`config.mk`:
```
export PLATFORM = ihp-sg13g2
export DESIGN_NAME = kapi_tarayici
export DESIGN_NICKNAME = d
export VERILOG_FILES = /design/src/rtl/kapi_pkg.sv /design/src/rtl/kapi_sat_sayac.sv /design/src/rtl/kapi_tarayici.sv
export SDC_FILE = /design/constraint.sdc
export NUM_CORES = 1
export LEC_CHECK = 0
export BUFFER_PORTS_ARGS = -buffer_cell sg13g2_buf_2
export CAP_MARGIN = 5
export CORE_AREA = 25 25 133 136
export DETAILED_ROUTE_END_ITERATION = 10
export DIE_AREA = 0 0 158 161
export PLACE_DENSITY = 0.69
export SLEW_MARGIN = 30
export SYNTH_ARGS = -nofsm -noshare
export SYNTH_HDL_FRONTEND = slang
export SYNTH_SLANG_ARGS = --single-unit
export TNS_END_PERCENT = 30
```
`constraint.sdc`:
```
create_clock -name clk -period 1.2 [get_ports clk]
set_input_delay 0.18 -clock clk [delete_from_list [all_inputs] [get_ports clk]]
set_output_delay 0.18 -clock clk [all_outputs]
set_load 0.005 [all_outputs]
```
`src/rtl/kapi_pkg.sv`:
```
// rtl/kapi_pkg.sv - shared types and constants for the kapi gate-block sweep engine
package kapi_pkg;

   localparam int SETTLE_W = 4;

   typedef enum logic [1:0] {
      ST_IDLE   = 2'd0,
      ST_SETTLE = 2'd1,
      ST_CHECK  = 2'd2,
      ST_DONE   = 2'd3
   } kapi_state_t;

endpackage

```
`src/rtl/kapi_sat_sayac.sv`:
```
// rtl/kapi_sat_sayac.sv - W-bit saturating up counter with synchronous clear
module kapi_sat_sayac #(
   parameter int W = 16
) (
   input  logic         clk,
   input  logic         rst_n,
   input  logic         clr,
   input  logic         inc,
   output logic [W-1:0] cnt
);

   always_ff @(posedge clk or negedge rst_n) begin
      if (!rst_n) begin
         cnt <= '0;
      end else if (clr) begin
         cnt <= '0;
      end else if (inc && !(&cnt)) begin
         cnt <= cnt + 1'b1;
      end
   end

endmodule

```
`src/rtl/kapi_tarayici.sv`:
```
// rtl/kapi_tarayici.sv - exhaustive input sweep and compare engine for combinational gate blocks
module kapi_tarayici
   import kapi_pkg::*;
#(
   parameter int N_IN       = 14,
   parameter int SETTLE_CYC = 2,
   parameter int ERR_W      = 16
) (
   input  logic             clk,
   input  logic             rst_n,
   input  logic             start_i,
   input  logic             abort_i,
   input  logic             dut_o_i,
   input  logic             exp_o_i,
   output logic [N_IN-1:0]  vec_o,
   output logic             busy_o,
   output logic             done_o,
   output logic             pass_o,
   output logic [ERR_W-1:0] err_cnt_o,
   output logic [N_IN-1:0]  first_fail_o,
   output logic             ff_valid_o
);

   localparam logic [SETTLE_W-1:0] SETTLE_LAST = SETTLE_W'(SETTLE_CYC - 1);

   kapi_state_t         state;
   kapi_state_t         state_nx;
   logic [SETTLE_W-1:0] settle_cnt;
   logic                mismatch;
   logic                settle_end;
   logic                vec_last;
   logic                err_clr;
   logic                err_inc;

   assign mismatch   = dut_o_i ^ exp_o_i;
   assign settle_end = (settle_cnt == SETTLE_LAST);
   assign vec_last   = &vec_o;

   always_ff @(posedge clk or negedge rst_n) begin
      if (!rst_n) begin
         state <= ST_IDLE;
      end else begin
         state <= state_nx;
      end
   end

   always_comb begin
      state_nx = state;
      if (abort_i) begin
         state_nx = ST_IDLE;
      end else begin
         case (state)
            ST_IDLE, ST_DONE: if (start_i) state_nx = ST_SETTLE;
            ST_SETTLE:        if (settle_end) state_nx = ST_CHECK;
            ST_CHECK:         state_nx = vec_last ? ST_DONE : ST_SETTLE;
            default:          state_nx = ST_IDLE;
         endcase
      end
   end

   always_comb begin
      busy_o  = (state == ST_SETTLE) || (state == ST_CHECK);
      done_o  = (state == ST_DONE);
      err_clr = !abort_i && start_i && ((state == ST_IDLE) || (state == ST_DONE));
      err_inc = !abort_i && (state == ST_CHECK) && mismatch;
   end

   // Abort keeps the error tally and first-fail capture so a stopped sweep can still be inspected.
   always_ff @(posedge clk or negedge rst_n) begin
      if (!rst_n) begin
         vec_o        <= '0;
         settle_cnt   <= '0;
         pass_o       <= 1'b0;
         first_fail_o <= '0;
         ff_valid_o   <= 1'b0;
      end else if (abort_i) begin
         vec_o      <= '0;
         settle_cnt <= '0;
         pass_o     <= 1'b0;
      end else begin
         case (state)
            ST_IDLE, ST_DONE: begin
               if (start_i) begin
                  vec_o        <= '0;
                  settle_cnt   <= '0;
                  pass_o       <= 1'b0;
                  first_fail_o <= '0;
                  ff_valid_o   <= 1'b0;
               end
            end
            ST_SETTLE: begin
               settle_cnt <= settle_cnt + 1'b1;
            end
            ST_CHECK: begin
               if (mismatch && !ff_valid_o) begin
                  first_fail_o <= vec_o;
                  ff_valid_o   <= 1'b1;
               end
               // The last compare lands in the counter on the same edge, so fold it in here.
               if (vec_last) begin
                  pass_o <= (err_cnt_o == '0) && !mismatch;
               end else begin
                  vec_o      <= vec_o + 1'b1;
                  settle_cnt <= '0;
               end
            end
            default: begin
               settle_cnt <= '0;
            end
         endcase
      end
   end

   kapi_sat_sayac #(
      .W(ERR_W)
   ) u_err_cnt (
      .clk  (clk),
      .rst_n(rst_n),
      .clr  (err_clr),
      .inc  (err_inc),
      .cnt  (err_cnt_o)
   );

endmodule

```
* Yosys cells after proc, flatten, opt, wreduce, memory -nomap -nowiden *
Cells that the tools add are included.

operators by class
  $add $sub $neg = 3
  equal/unequal tests = 10
  multiplexer cells = 23
  bitwise gates (word level) = 2
  reduce and logical (&&, ||, !) cells = 26

operators by type and width
  operator                 number
  $mux W14                 4
  $pmux W14 S2             2
  $mux W16                 2
  $add A16 B1 Y16 const B  1
  $logic_not A16 Y1        1
  $reduce_and A16 Y1       1
  $add A14 B1 Y14 const B  1
  $reduce_and A14 Y1       1
  $mux W4                  3
  $ne A3 B3 Y1 const B     4
  $pmux W4 S3              1
  $mux W2                  4
  $logic_and A1 B1 Y1      7
  $pmux W2 S3              1
  $reduce_and A3 Y1        2
  $add A4 B1 Y4 const B    1
  $eq A2 B2 Y1 const B     2
  $eq A4 B1 Y1 const B     1
  $logic_not A1 Y1         4
  $mux W1                  4
  $pmux W1 S2              2
  $reduce_and A2 Y1        2
  $reduce_and A4 Y1        1
  $reduce_bool A2 Y1       2
  9 further kinds          10

word-level totals
  register bits after elaboration = 52
  input bits = 6
  output and inout bits = 48
  word-level logic and storage cells = 71

* Depth between registers and ports, before layout *
Gate-level depths: netlist of the first run.

  depth in word-level cells = 6
  mapped depth = 8
  mapped depth without buffers = 5

* Cells and area by module *
Synthesis of the first run repeated with hierarchy kept, for this count alone.

unflattened totals
  cell total of the unflattened synthesis = 321
  area total of the unflattened synthesis = 5071.0 um2

by module, submodules not included
  module          times used  cells an instance  area an instance (um2)  seq. area each (um2)
  kapi_tarayici   1           227                3523.3                  1763.6
  kapi_sat_sayac  1           94                 1547.7                  783.8

* Worst setup path before layout of the first run *
Ideal clock, no wire load.

  path kind = reg2reg
  from = register vec_o[0]
  to = register pass_o
  setup time = 117 ps
  arrival = 1210 ps
  data required time = 1083 ps
  path slack = -127 ps
  cell stages (with the launch flop) = 6
  path buffers = 0
  clock period less this slack = 1327 ps
  path through = dfrbpq_1 -> nand4_1 -> nor4_2 -> nor2_1 -> or4_1 -> nand2_1

on the way
  word-level cells in the longest chain between the ends = 3

RTL lines
  what                                line                  RTL
  from (decl)                         kapi_tarayici.sv:15   output logic [N_IN-1:0] vec_o,
  from (signal assigned)              kapi_tarayici.sv:103  vec_o <= vec_o + 1'b1;
  $reduce_and A14 Y1                  kapi_tarayici.sv:37   assign vec_last = &vec_o;
  $ne A3 B3 Y1 (no source line)       n/a
  $reduce_and A3 Y1 (no source line)  n/a
  to (signal assigned)                kapi_tarayici.sv:101  pass_o <= (err_cnt_o == '0) && !mismatch;
  to (decl)                           kapi_tarayici.sv:18   output logic pass_o,

No other way between the ends.
A chain may end at the register's enable or synchronous reset.

* Final worst setup path of the first run *
  from = register state[0]
  to = register vec_o[10]

on the way
  word-level cells in the longest chain between the ends = 4
  elaborated cells between the ends (all ways) = 10
  those cells by class = 4 x eq/ne; 2 x mux; 4 x reduce/logical

RTL lines
  what                                                            line                 RTL
  from (decl)                                                     kapi_tarayici.sv:26  kapi_state_t state;
  from (signal assigned)                                          kapi_tarayici.sv:43  state <= state_nx;
  $eq A2 B2 Y1 or $logic_not A2 Y1 (tied branches)                kapi_tarayici.sv:81  case (state)
  $reduce_or A2 Y1                                                kapi_tarayici.sv:81
  $ne A3 B3 Y1 (no source line), or another cell as far along     n/a
  $reduce_and A3 Y1 (no source line) or $mux W14 (tied branches)  n/a

Several ways; a longest one is shown, not always the timed one.

==> results.json, run 1 <==
{
  "drt-metal2-wl_mm": 5.60,
  "syn_nets": 307,
  "htreeDepth": 3,
  "p_per_area_mw_per_mm2": 571,
  "clock_path_buffers": 2,
  "final_util_pct": 55.8,
  "grt_use_total_pct": 5.90,
  "slew_viol_final": 0,
  "wl_metal4_um": 465,
  "diodes": 0,
  "area_growth_pct": 25.3,
  "globalplace.congestion": 0.516,
  "metal3_length_mm": 4.96,
  "synth_warnings": 1,
  "grt_first_pass_wirelength_mm": 17.1,
  "postCtsHoldBufs": 0,
  "run_status": "finished clean",
  "max_freq_ghz": 0.864,
  "grt-ovfl-total": 0,
  "drive_gt1_share_pct": 22.1,
  "viasPerCell": 6.15,
  "dp_worst_setup_slack_ns": -0.0255,
  "io_pins": 54,
  "timing.final.ws_setup_ns": 0.0421,
  "cts-root-buf": "buf_4",
  "setup_viol": 0,
  "drc": 0,
  "clock-sinks": 52,
  "worstHoldPathType": "in -> async",
  "antenna_found_initial": 0,
  "grt_pass1_vias": 2699,
  "grt_setup_unrepaired": "true",
  "rows": 28,
  "ys_seq_area_share_pct": 50.3,
  "die-area_mm2": 0.0254,
  "drv_cap": 0,
  "synth-seq-cells": 52,
  "die_w_um": 158,
  "cts_inserted_buffers": 9,
  "ant_nets": 0,
  "post_drt_wl_per_cell_um": 25.3,
  "leakagePower_nw": 346,
  "fin_worst_hold_slack_ns": 0.202,
  "placed_area_mm2": 0.00608,
  "synthFlopType": "dfrbpq_1",
  "crit_fanout": 5,
  "cts_tree": "done",
  "crit_type": "reg -> reg",
  "cp.arrival_ns": 1.25,
  "regToRegSetupSlack_ns": 0.04,
  "stdcell_count": 438,
  "post-route-period-util_pct": 96.5,
  "nWellTaps": 0,
  "multi_input_area_mm2": 0.00236,
  "endpoint_kind": "register",
  "port_buffers": 53,
  "tns_ns": 0,
  "core_mm2": 0.0114,
  "wl_mm": 11.1,
  "avgSynthCellArea_um2": 16.8,
  "p_total_mw": 3.63,
  "start_util_pct": 44.5,
  "yosysTopAreaCellShare_pct": 50.3,
  "slew_headroom_pct": 90.3,
  "hpwl_mm": 8.72,
  "hold_viol": 0,
  "skew_ns": 0.00534,
  "crit_start": "state[0]",
  "syn_area_mm2": 0.00507,
  "regArea_mm2": 0.00256,
  "dr.first_iter.drc_count": 243,
  "tightest_slew_ns": 0.244,
  "num_vias": 2695,
  "fillers": 634,
  "synth_top_area_cell": "dfrbpq_1",
  "clkLatencyLatePin_ns": 0.23,
  "cp-start-kind": "register",
  "firstDrtPassIters": 4,
  "fin_crit_ns": 1.16,
  "synthTopCellsByArea": "dfrbpq_1 (50%), mux2_1 (6.4%), o21ai_1 (4.1%), a21oi_1 (3.8%), nor2_1 (3.7%)",
  "nets": 439,
  "grt_max_degree": 9,
  "drv_fanout": 0,
  "fin_area_mm2": 0.00635,
  "clkTransAtPathRegs_ns": 0.05,
  "ys_types": 28,
  "die_h_um": 161,
  "synth_cells": 301,
  "cp_data_required_time_ns": 1.29,
  "regToRegStartpoint": "state[0]",
  "placedCellCount": 415,
  "ir_worst_vdd_v": 0.00518
}
==> synthesized netlist by cell type (all sizes together) (10+ instances only) <==
cell    number
o21ai       23
nor3        10
a21oi       21
dfrbpq      52
buf         13
and2        20
inv         15
mux2        18
nand3       12
nor4        12
nand4       11
nor2        26
nand2       17
==> report_power, final <==
part | switching, mW | total [mW] | internal (mW)
sequential | 0.0281 | 2.48 | 2.45
combinational | 0.255 | 0.454 | 0.199
clock | 0.378 | 0.693 | 0.315
total | 0.661 | 3.63 | 2.96
==> area by class of cell <==
| class | count | area share, % |
|---|---|---|
| Clock buffer | 12 | 2.40 |
| Multi-Input combinational cell | 221 | 37.2 |
| Inverter | 15 | 1.29 |
| Clock inverter | 4 | 0.343 |
| Sequential cell | 52 | 40.2 |
| Timing Repair Buffer | 134 | 18.5 |
==> flip-flops by register name, summed over array words and instances, names as in the netlist <==
| register | flops |
|---|---|
| ff_valid_o | 1 |
| vec_o | 14 |
| u_err_cnt.cnt | 16 |
| state | 2 |
| pass_o | 1 |
| first_fail_o | 14 |
| settle_cnt | 4 |
==> worst paths after layout <==
check,endpoint,cells past startpoint
max,vec_o[10],7
min,u_err_cnt.cnt[9],1
max reg2reg,vec_o[10],7
min reg2reg,pass_o,2
max in group asynchronous,vec_o[0],3
min in group clk,state[0],3
==> what timing repair did <==
item	in CTS	in global routing
setup endpoints to repair	0	30
setup buffers	0	7
gates resized for setup	0	11
==> critical path, cell delays in order, from the launching register on <==
cell and delay [ns]:
dfrbpq_1 0.18, nand2b_2 0.15, buf_1 0.11, nor4_2 0.17
a22oi_1 0.12, buf_2 0.12, nor2b_1 0.08, o21ai_1 0.10
==> metal layers <==
layer   share of wire (%)  global-route usage (%)
Metal2                 51                    14.3
Metal3                 45                    9.66
Metal4                4.2                  0.0706
Metal5               0.37                       0
==> cells by family after synthesis <==
| group | Yosys count | share of synthesized area [%] |
|---|---|---|
| flops | 52 | 50.3 |
| xor+xnor | 8 | 2.29 |
| buf+inv | 28 | 3.62 |
| simple gates | 139 | 26.5 |
| mux | 18 | 6.44 |
| compound gates | 56 | 10.9 |
==> cell usage in the layout (no fill, tap or decap), types with 4 or more instances in the layout <==
| cell | n |
|---|---|
| and2_1 | 19 |
| buf_2 | 68 |
| xnor2_1 | 4 |
| nor4_1 | 10 |
| or3_1 | 6 |
| and4_1 | 5 |
| buf_8 | 4 |
| nor2_1 | 25 |
| nor2b_1 | 5 |
| o21ai_1 | 23 |
| a21o_1 | 6 |
| buf_4 | 11 |
| inv_1 | 19 |
| and3_1 | 6 |
| a21oi_1 | 21 |
| nand3_1 | 12 |
| dfrbpq_1 | 47 |
| mux2_1 | 18 |
| nand2_1 | 17 |
| nor3_1 | 8 |
| nand4_1 | 11 |
| buf_1 | 63 |
| xor2_1 | 4 |
| dfrbpq_2 | 5 |
Power figures use the tool's default switching activity.
==> inputs of run 2 (changes only) <==
- CORE_AREA: 25 25 133 136 -> 25 25 127 130
- DIE_AREA: 0 0 158 161 -> 0 0 152 155
- PLACE_DENSITY: 0.69 -> 0.76
==> run 2 against run 1 <==
Effect of this change:
- final area rose by 0.34%
- sequential share of layout area shrank 0.11 points
- core utilization is 5.8 points higher
- clock skew barely moved
- combinational power about the same
- final cell count increased by 0.68%
- via count down 1.3%
- first-iteration DRC count fell by 0.82%
- critical path depth unchanged
- critical path type unchanged
- critical endpoint is now settle_cnt[1]
- largest power group unchanged
==> results.json, run 2 (synthesized netlist as in run 1, its figures left out) <==
{
  "stdcell_count": 441,
  "core_mm2": 0.0103,
  "max_freq_ghz": 0.860,
  "grt-ovfl-total": 0,
  "mostFrequentLayoutCell": "buf_2",
  "die_w_um": 152,
  "die-area_mm2": 0.0236,
  "fin_worst_hold_slack_ns": 0.197,
  "fin_area_mm2": 0.00637,
  "wl_metal4_um": 417,
  "setup_viol": 0,
  "tns_ns": 0,
  "grt_first_pass_wirelength_mm": 17.0,
  "clock_path_buffers": 2,
  "clock-sinks": 52,
  "cts_inserted_buffers": 9,
  "slowest_stage": "nor4_1",
  "clkTransAtPathRegs_ns": 0.05,
  "grt_setup_unrepaired": "true",
  "dp_worst_setup_slack_ns": 0.0342,
  "intPower_mw": 2.97,
  "skew_ns": 0.00541,
  "drt-metal2-wl_mm": 5.51,
  "power_frac_comb_pct": 12.5,
  "top_regs": "u_err_cnt.cnt (16), first_fail_o (14), vec_o (14)",
  "regToRegSetupSlack_ns": 0.04,
  "slew_headroom_pct": 90.5,
  "fin_crit_ns": 1.16,
  "tightest_slew_ns": 0.239,
  "cp.arrival_ns": 1.28,
  "timing.final.ws_setup_ns": 0.0368,
  "largest_reg_flops": 16,
  "crit_chain": "nand2b_1 -> buf_2 -> nor4_1 -> a22oi_1 -> buf_1 -> nor2b_1 -> a21o_1",
  "clkLatencyLatePin_ns": 0.23,
  "p_seq_share_pct": 68.4,
  "globalplace.congestion": 0.508,
  "cp-start-kind": "register",
  "drv_cap": 0,
  "wl_mm": 10.9,
  "worstHoldPathType": "in -> async",
  "power.switching_uw": 660,
  "metal3_length_mm": 4.96,
  "regMostFlops": "u_err_cnt.cnt",
  "grt_pass1_vias": 2620,
  "num_vias": 2661,
  "area_growth_pct": 25.8,
  "r2r-end": "settle_cnt[1]",
  "io_pins": 54,
  "cp_data_required_time_ns": 1.32,
  "drc": 0,
  "ant_nets": 0,
  "antenna_found_initial": 0,
  "p_per_area_mw_per_mm2": 569,
  "switching_share_pct": 18.2,
  "slew_viol_final": 0,
  "run_status": "finished clean",
  "hold_viol": 0,
  "regToRegStartpoint": "state[0]",
  "port_buffers": 53,
  "die_h_um": 155,
  "endpoint_kind": "register",
  "clock_power_share_pct": 19.1,
  "postCtsHoldBufs": 0,
  "crit_fanout": 7,
  "nWellTaps": 0,
  "cts_tree": "done",
  "placed_area_mm2": 0.00609,
  "slowest_delay_ns": 0.21,
  "post-route-period-util_pct": 96.9,
  "nets": 442,
  "crit_buf_inv": 2,
  "p_total_mw": 3.63,
  "rows": 27,
  "final_cell_mix": "buf_2 (69), buf_1 (66), dfrbpq_1 (46)",
  "crit_family": "simple AND/OR/NAND/NOR gates",
  "ir_worst_vdd_v": 0.0124,
  "drv_fanout": 0,
  "crit_type": "reg -> reg",
  "final_util_pct": 61.7,
  "cts-root-buf": "buf_4",
  "start_util_pct": 49.0,
  "diodes": 0,
  "grt_use_total_pct": 6.30,
  "post_drt_wl_per_cell_um": 24.7,
  "hpwl_mm": 8.69,
  "grt_max_degree": 9,
  "htreeDepth": 3,
  "placedCellCount": 417,
  "rr_worst_depth": 7,
  "drive_gt1_share_pct": 22.4,
  "firstDrtPassIters": 4,
  "leakagePower_nw": 279,
  "dr.first_iter.drc_count": 241,
  "viasPerCell": 6.03
}
## run 2: how the worst max path moves through the flow
stage                            startpoint  depth (start not counted)          endpoint
after global routing               state[1]                          7     settle_cnt[1]
after global placement    u_err_cnt.cnt[10]                          7  u_err_cnt.cnt[7]
final                              state[0]                          7     settle_cnt[1]
after detailed placement           vec_o[3]                          7     settle_cnt[3]
after CTS                          vec_o[4]                          7     settle_cnt[3]
after floorplan                    vec_o[1]                          5     settle_cnt[3]
## run 2: power groups by stage
stage	Clock, mW	Combinational, mW	Sequential (mW)
2_1_floorplan	0	0.198	2.54
3_3_place_gp	0	0.443	2.51
3_5_place_dp	0	0.450	2.52
4_1_cts	0.710	0.452	2.48
5_1_grt	0.785	0.507	2.48
6_report	0.695	0.453	2.48
## run 2: routing by layer
metal | vias to the layer above | GRT usage, % | part of all wire, %
Metal5 | - | 0 | 0
Metal4 | 0 | 0 | 3.8
Metal3 | 60 | 9.94 | 46
Metal2 | 1203 | 16.0 | 51
Metal1 | 1398 | - | -
## run 2: worst register-to-register path: cells and delay by family (launching register included)
kind | cells | stage delay [ns]
flip-flops | 1 | 0.18
AND/OR/NAND/NOR | 3 | 0.37
AO/OA/AOI/OAI | 2 | 0.27
buffers and inverters | 2 | 0.23
## run 2: area by class of cell
cell class / count / area, µm²
fillers: 556 / 3960
multi-input cells: 221 / 2370
clock buffers: 12 / 152
flip-flops and latches: 52 / 2560
clock inverters: 4 / 21.8
inverters: 15 / 81.6
repair buffers: 137 / 1190
## run 2: what timing repair did
| item | in CTS | in global routing |
|---|---|---|
| setup buffers | 0 | 8 |
| resized for setup | 0 | 17 |
| setup endpoints to repair | 0 | 32 |
==> inputs of run 3 (changes only) <==
- ABC_AREA: unset -> 1
- CORE_AREA: 25 25 127 130 -> 25 25 124 127
- DIE_AREA: 0 0 152 155 -> 0 0 149 152
==> run 3 against run 2 <==
Effect of this change:
- the flow now finishes with violations (negative setup slack)
- synthesized cell count increased by 3.3%
- fmax decreased by 26%
- worst hold slack better by 0.043 ns
- largest power group unchanged
- largest cell class unchanged
==> results.json, run 3 <==
{
  "ant_nets": 0,
  "clkLatencyLatePin_ns": 0.25,
  "ir_worst_vdd_v": 0.00444,
  "clock-sinks": 52,
  "synthFlopType": "dfrbpq_1",
  "syn_area_mm2": 0.00474,
  "intPower_mw": 3.14,
  "globalplace.congestion": 0.519,
  "synth_cells": 311,
  "hpwl_mm": 8.11,
  "synthTopCellsByArea": "dfrbpq_1 (54%), nand2_1 (11%), o21ai_1 (9.2%), inv_1 (4.5%), nand3_1 (4.4%)",
  "rr_worst_depth": 13,
  "ys_seq_area_share_pct": 53.7,
  "grt_first_pass_wirelength_mm": 17.3,
  "slew_viol_final": 0,
  "endpoint_kind": "register",
  "crit_type": "reg -> reg",
  "max_freq_ghz": 0.633,
  "regToRegSetupSlack_ns": -0.38,
  "violations": "negative setup slack",
  "diodes": 0,
  "p_seq_share_pct": 62.7,
  "area_growth_pct": 33.2,
  "power.switching_uw": 924,
  "post_drt_wl_per_cell_um": 22.2,
  "skew_ns": 0.00833,
  "cts-root-buf": "buf_4",
  "top_regs": "u_err_cnt.cnt (16), first_fail_o (14), vec_o (14)",
  "synth_top_area_cell": "dfrbpq_1",
  "firstDrtPassIters": 4,
  "mostFrequentLayoutCell": "buf_1",
  "largest_reg_flops": 16,
  "die_h_um": 152,
  "regToRegStartpoint": "vec_o[2]",
  "grt_pass1_vias": 2723,
  "tightest_slew_ns": 0.260,
  "syn_nets": 317,
  "grt-ovfl-total": 0,
  "avgSynthCellArea_um2": 15.3,
  "dr.first_iter.drc_count": 210,
  "grt_setup_unrepaired": "true",
  "drive_gt1_share_pct": 23.8,
  "crit_fanout": 3,
  "rows": 26,
  "viasPerCell": 5.55,
  "die-area_mm2": 0.0226,
  "yosys-top-cells-count": "nand2_1 (70), dfrbpq_1 (52), o21ai_1 (48), inv_1 (39), nand3_1 (23)",
  "leakagePower_nw": 249,
  "wl_mm": 10.7,
  "die_w_um": 149,
  "regMostFlops": "u_err_cnt.cnt",
  "cp_data_required_time_ns": 1.31,
  "io_pins": 54,
  "cp-start-kind": "register",
  "p_total_mw": 4.07,
  "cp.arrival_ns": 1.69,
  "drc": 0,
  "placed_area_mm2": 0.00582,
  "slew_headroom_pct": 89.6,
  "switching_share_pct": 22.7,
  "ys_types": 23,
  "hold_viol": 0,
  "grt_use_total_pct": 6.75,
  "htreeDepth": 3,
  "clock_power_share_pct": 17.4,
  "cts_inserted_buffers": 9,
  "yosysMostFrequentCell": "nand2_1",
  "crit_start": "vec_o[2]",
  "r2r-end": "vec_o[9]",
  "fin_area_mm2": 0.00632,
  "drv_cap": 0,
  "power_frac_comb_pct": 19.9,
  "endpoint": "vec_o[9]",
  "dp_worst_setup_slack_ns": -0.355,
  "nWellTaps": 0,
  "antenna_found_initial": 0,
  "start_util_pct": 49.1,
  "final_util_pct": 65.3,
  "drv_fanout": 0,
  "setup_viol": 46,
  "synth_warnings": 1,
  "fin_crit_ns": 1.58,
  "clkTransAtPathRegs_ns": 0.05,
  "nets": 481,
  "cts_tree": "done",
  "post-route-period-util_pct": 132,
  "postCtsHoldBufs": 0,
  "clock_path_buffers": 2,
  "final_cell_mix": "buf_1 (94), buf_2 (65), nand2_1 (55)",
  "synth-seq-cells": 52,
  "num_vias": 2663,
  "timing.final.ws_setup_ns": -0.379,
  "port_buffers": 53,
  "run_status": "complete, but fails checks",
  "p_per_area_mw_per_mm2": 644,
  "core_mm2": 0.00967,
  "worstHoldPathType": "in -> reg",
  "yosysTopAreaCellShare_pct": 53.7,
  "grt_max_degree": 9
}
## run 3: cell types whose count changed after synthesis, moves of 11 or more
cell     delta
nand2_1    +53
o21ai_1    +25
nor2_1     -14
mux2_1     -18
and2_1     -19
nand3_1    +11
inv_1      +24
a21oi_1    -18
## run 3: power groups by stage
stage | sequential, mW | combinational [mW] | clock [mW]
3_5_place_dp | 2.58 | 0.715 | 0
3_3_place_gp | 2.57 | 0.693 | 0
4_1_cts | 2.54 | 0.793 | 0.712
5_1_grt | 2.55 | 0.898 | 0.802
2_1_floorplan | 2.58 | 0.351 | 0
6_report | 2.55 | 0.811 | 0.708
## run 3: worst max-delay path, cell delays in order, from the launching register on
cell	delay (ns)
dfrbpq_1	0.19
nand3_1	0.13
nor4_2	0.22
nand2_2	0.12
buf_1	0.09
buf_1	0.06
buf_1	0.07
buf_1	0.07
buf_1	0.07
buf_1	0.07
buf_1	0.09
nor3_2	0.10
o21ai_1	0.08
o21ai_1	0.08
## run 3: per-layer routing
metal	global-route usage [%]	vias up	wire [µm]
Metal3	9.79	77	4420
Metal1	-	1408	-
Metal5	0	-	0
Metal4	0.277	0	462
Metal2	17.7	1178	5800
## run 3: worst min-delay path by stage
stage,from,endpoint,depth (start not counted)
2_1_floorplan,pass_o,pass_o,2
3_3_place_gp,pass_o,pass_o,2
3_5_place_dp,first_fail_o[3],first_fail_o[3],2
4_1_cts,abort_i,state[0],4
5_1_grt,abort_i,state[0],4
6_report,abort_i,state[0],4
## run 3: stage by stage
stage | cells | hold WS, ns | setup TNS, ns
after detailed placement | 438 | 0.280 | -10.11
after CTS | 481 | 0.220 | -8.24
final | 480 | 0.240 | -10.93
after global placement | 438 | 0.274 | -7.31
after global routing | 480 | 0.222 | -18.49
after floorplan | 311 | 0.269 | -16.96
## run 3: cell families (layout without fill, tap and decap cells)
| logic type | after synthesis | in the layout | synth area share (%) |
|---|---|---|---|
| simple gates | 147 | 147 | 26.7 |
| compound gates | 54 | 54 | 10.5 |
| xor+xnor | 9 | 9 | 2.75 |
| buf+inv | 49 | 218 | 6.39 |
| flops | 52 | 52 | 53.7 |
## run 3: cell type report
type	count	area, µm²
clock buffers	12	152
clock inverters	4	21.8
repair buffers	163	1390
inverters	39	214
multi-input cells	210	1980
fillers	475	3350
flip-flops and latches	52	2560
## run 3: timing repair
item / CTS / global route
endpoints found under the setup margin: 50 / 50
setup buffers: 27 / 1
endpoints found under the hold margin: 0 / 0
pin swaps: 0 / 3
gates resized for setup: 20 / 6
gates cloned: 0 / 0
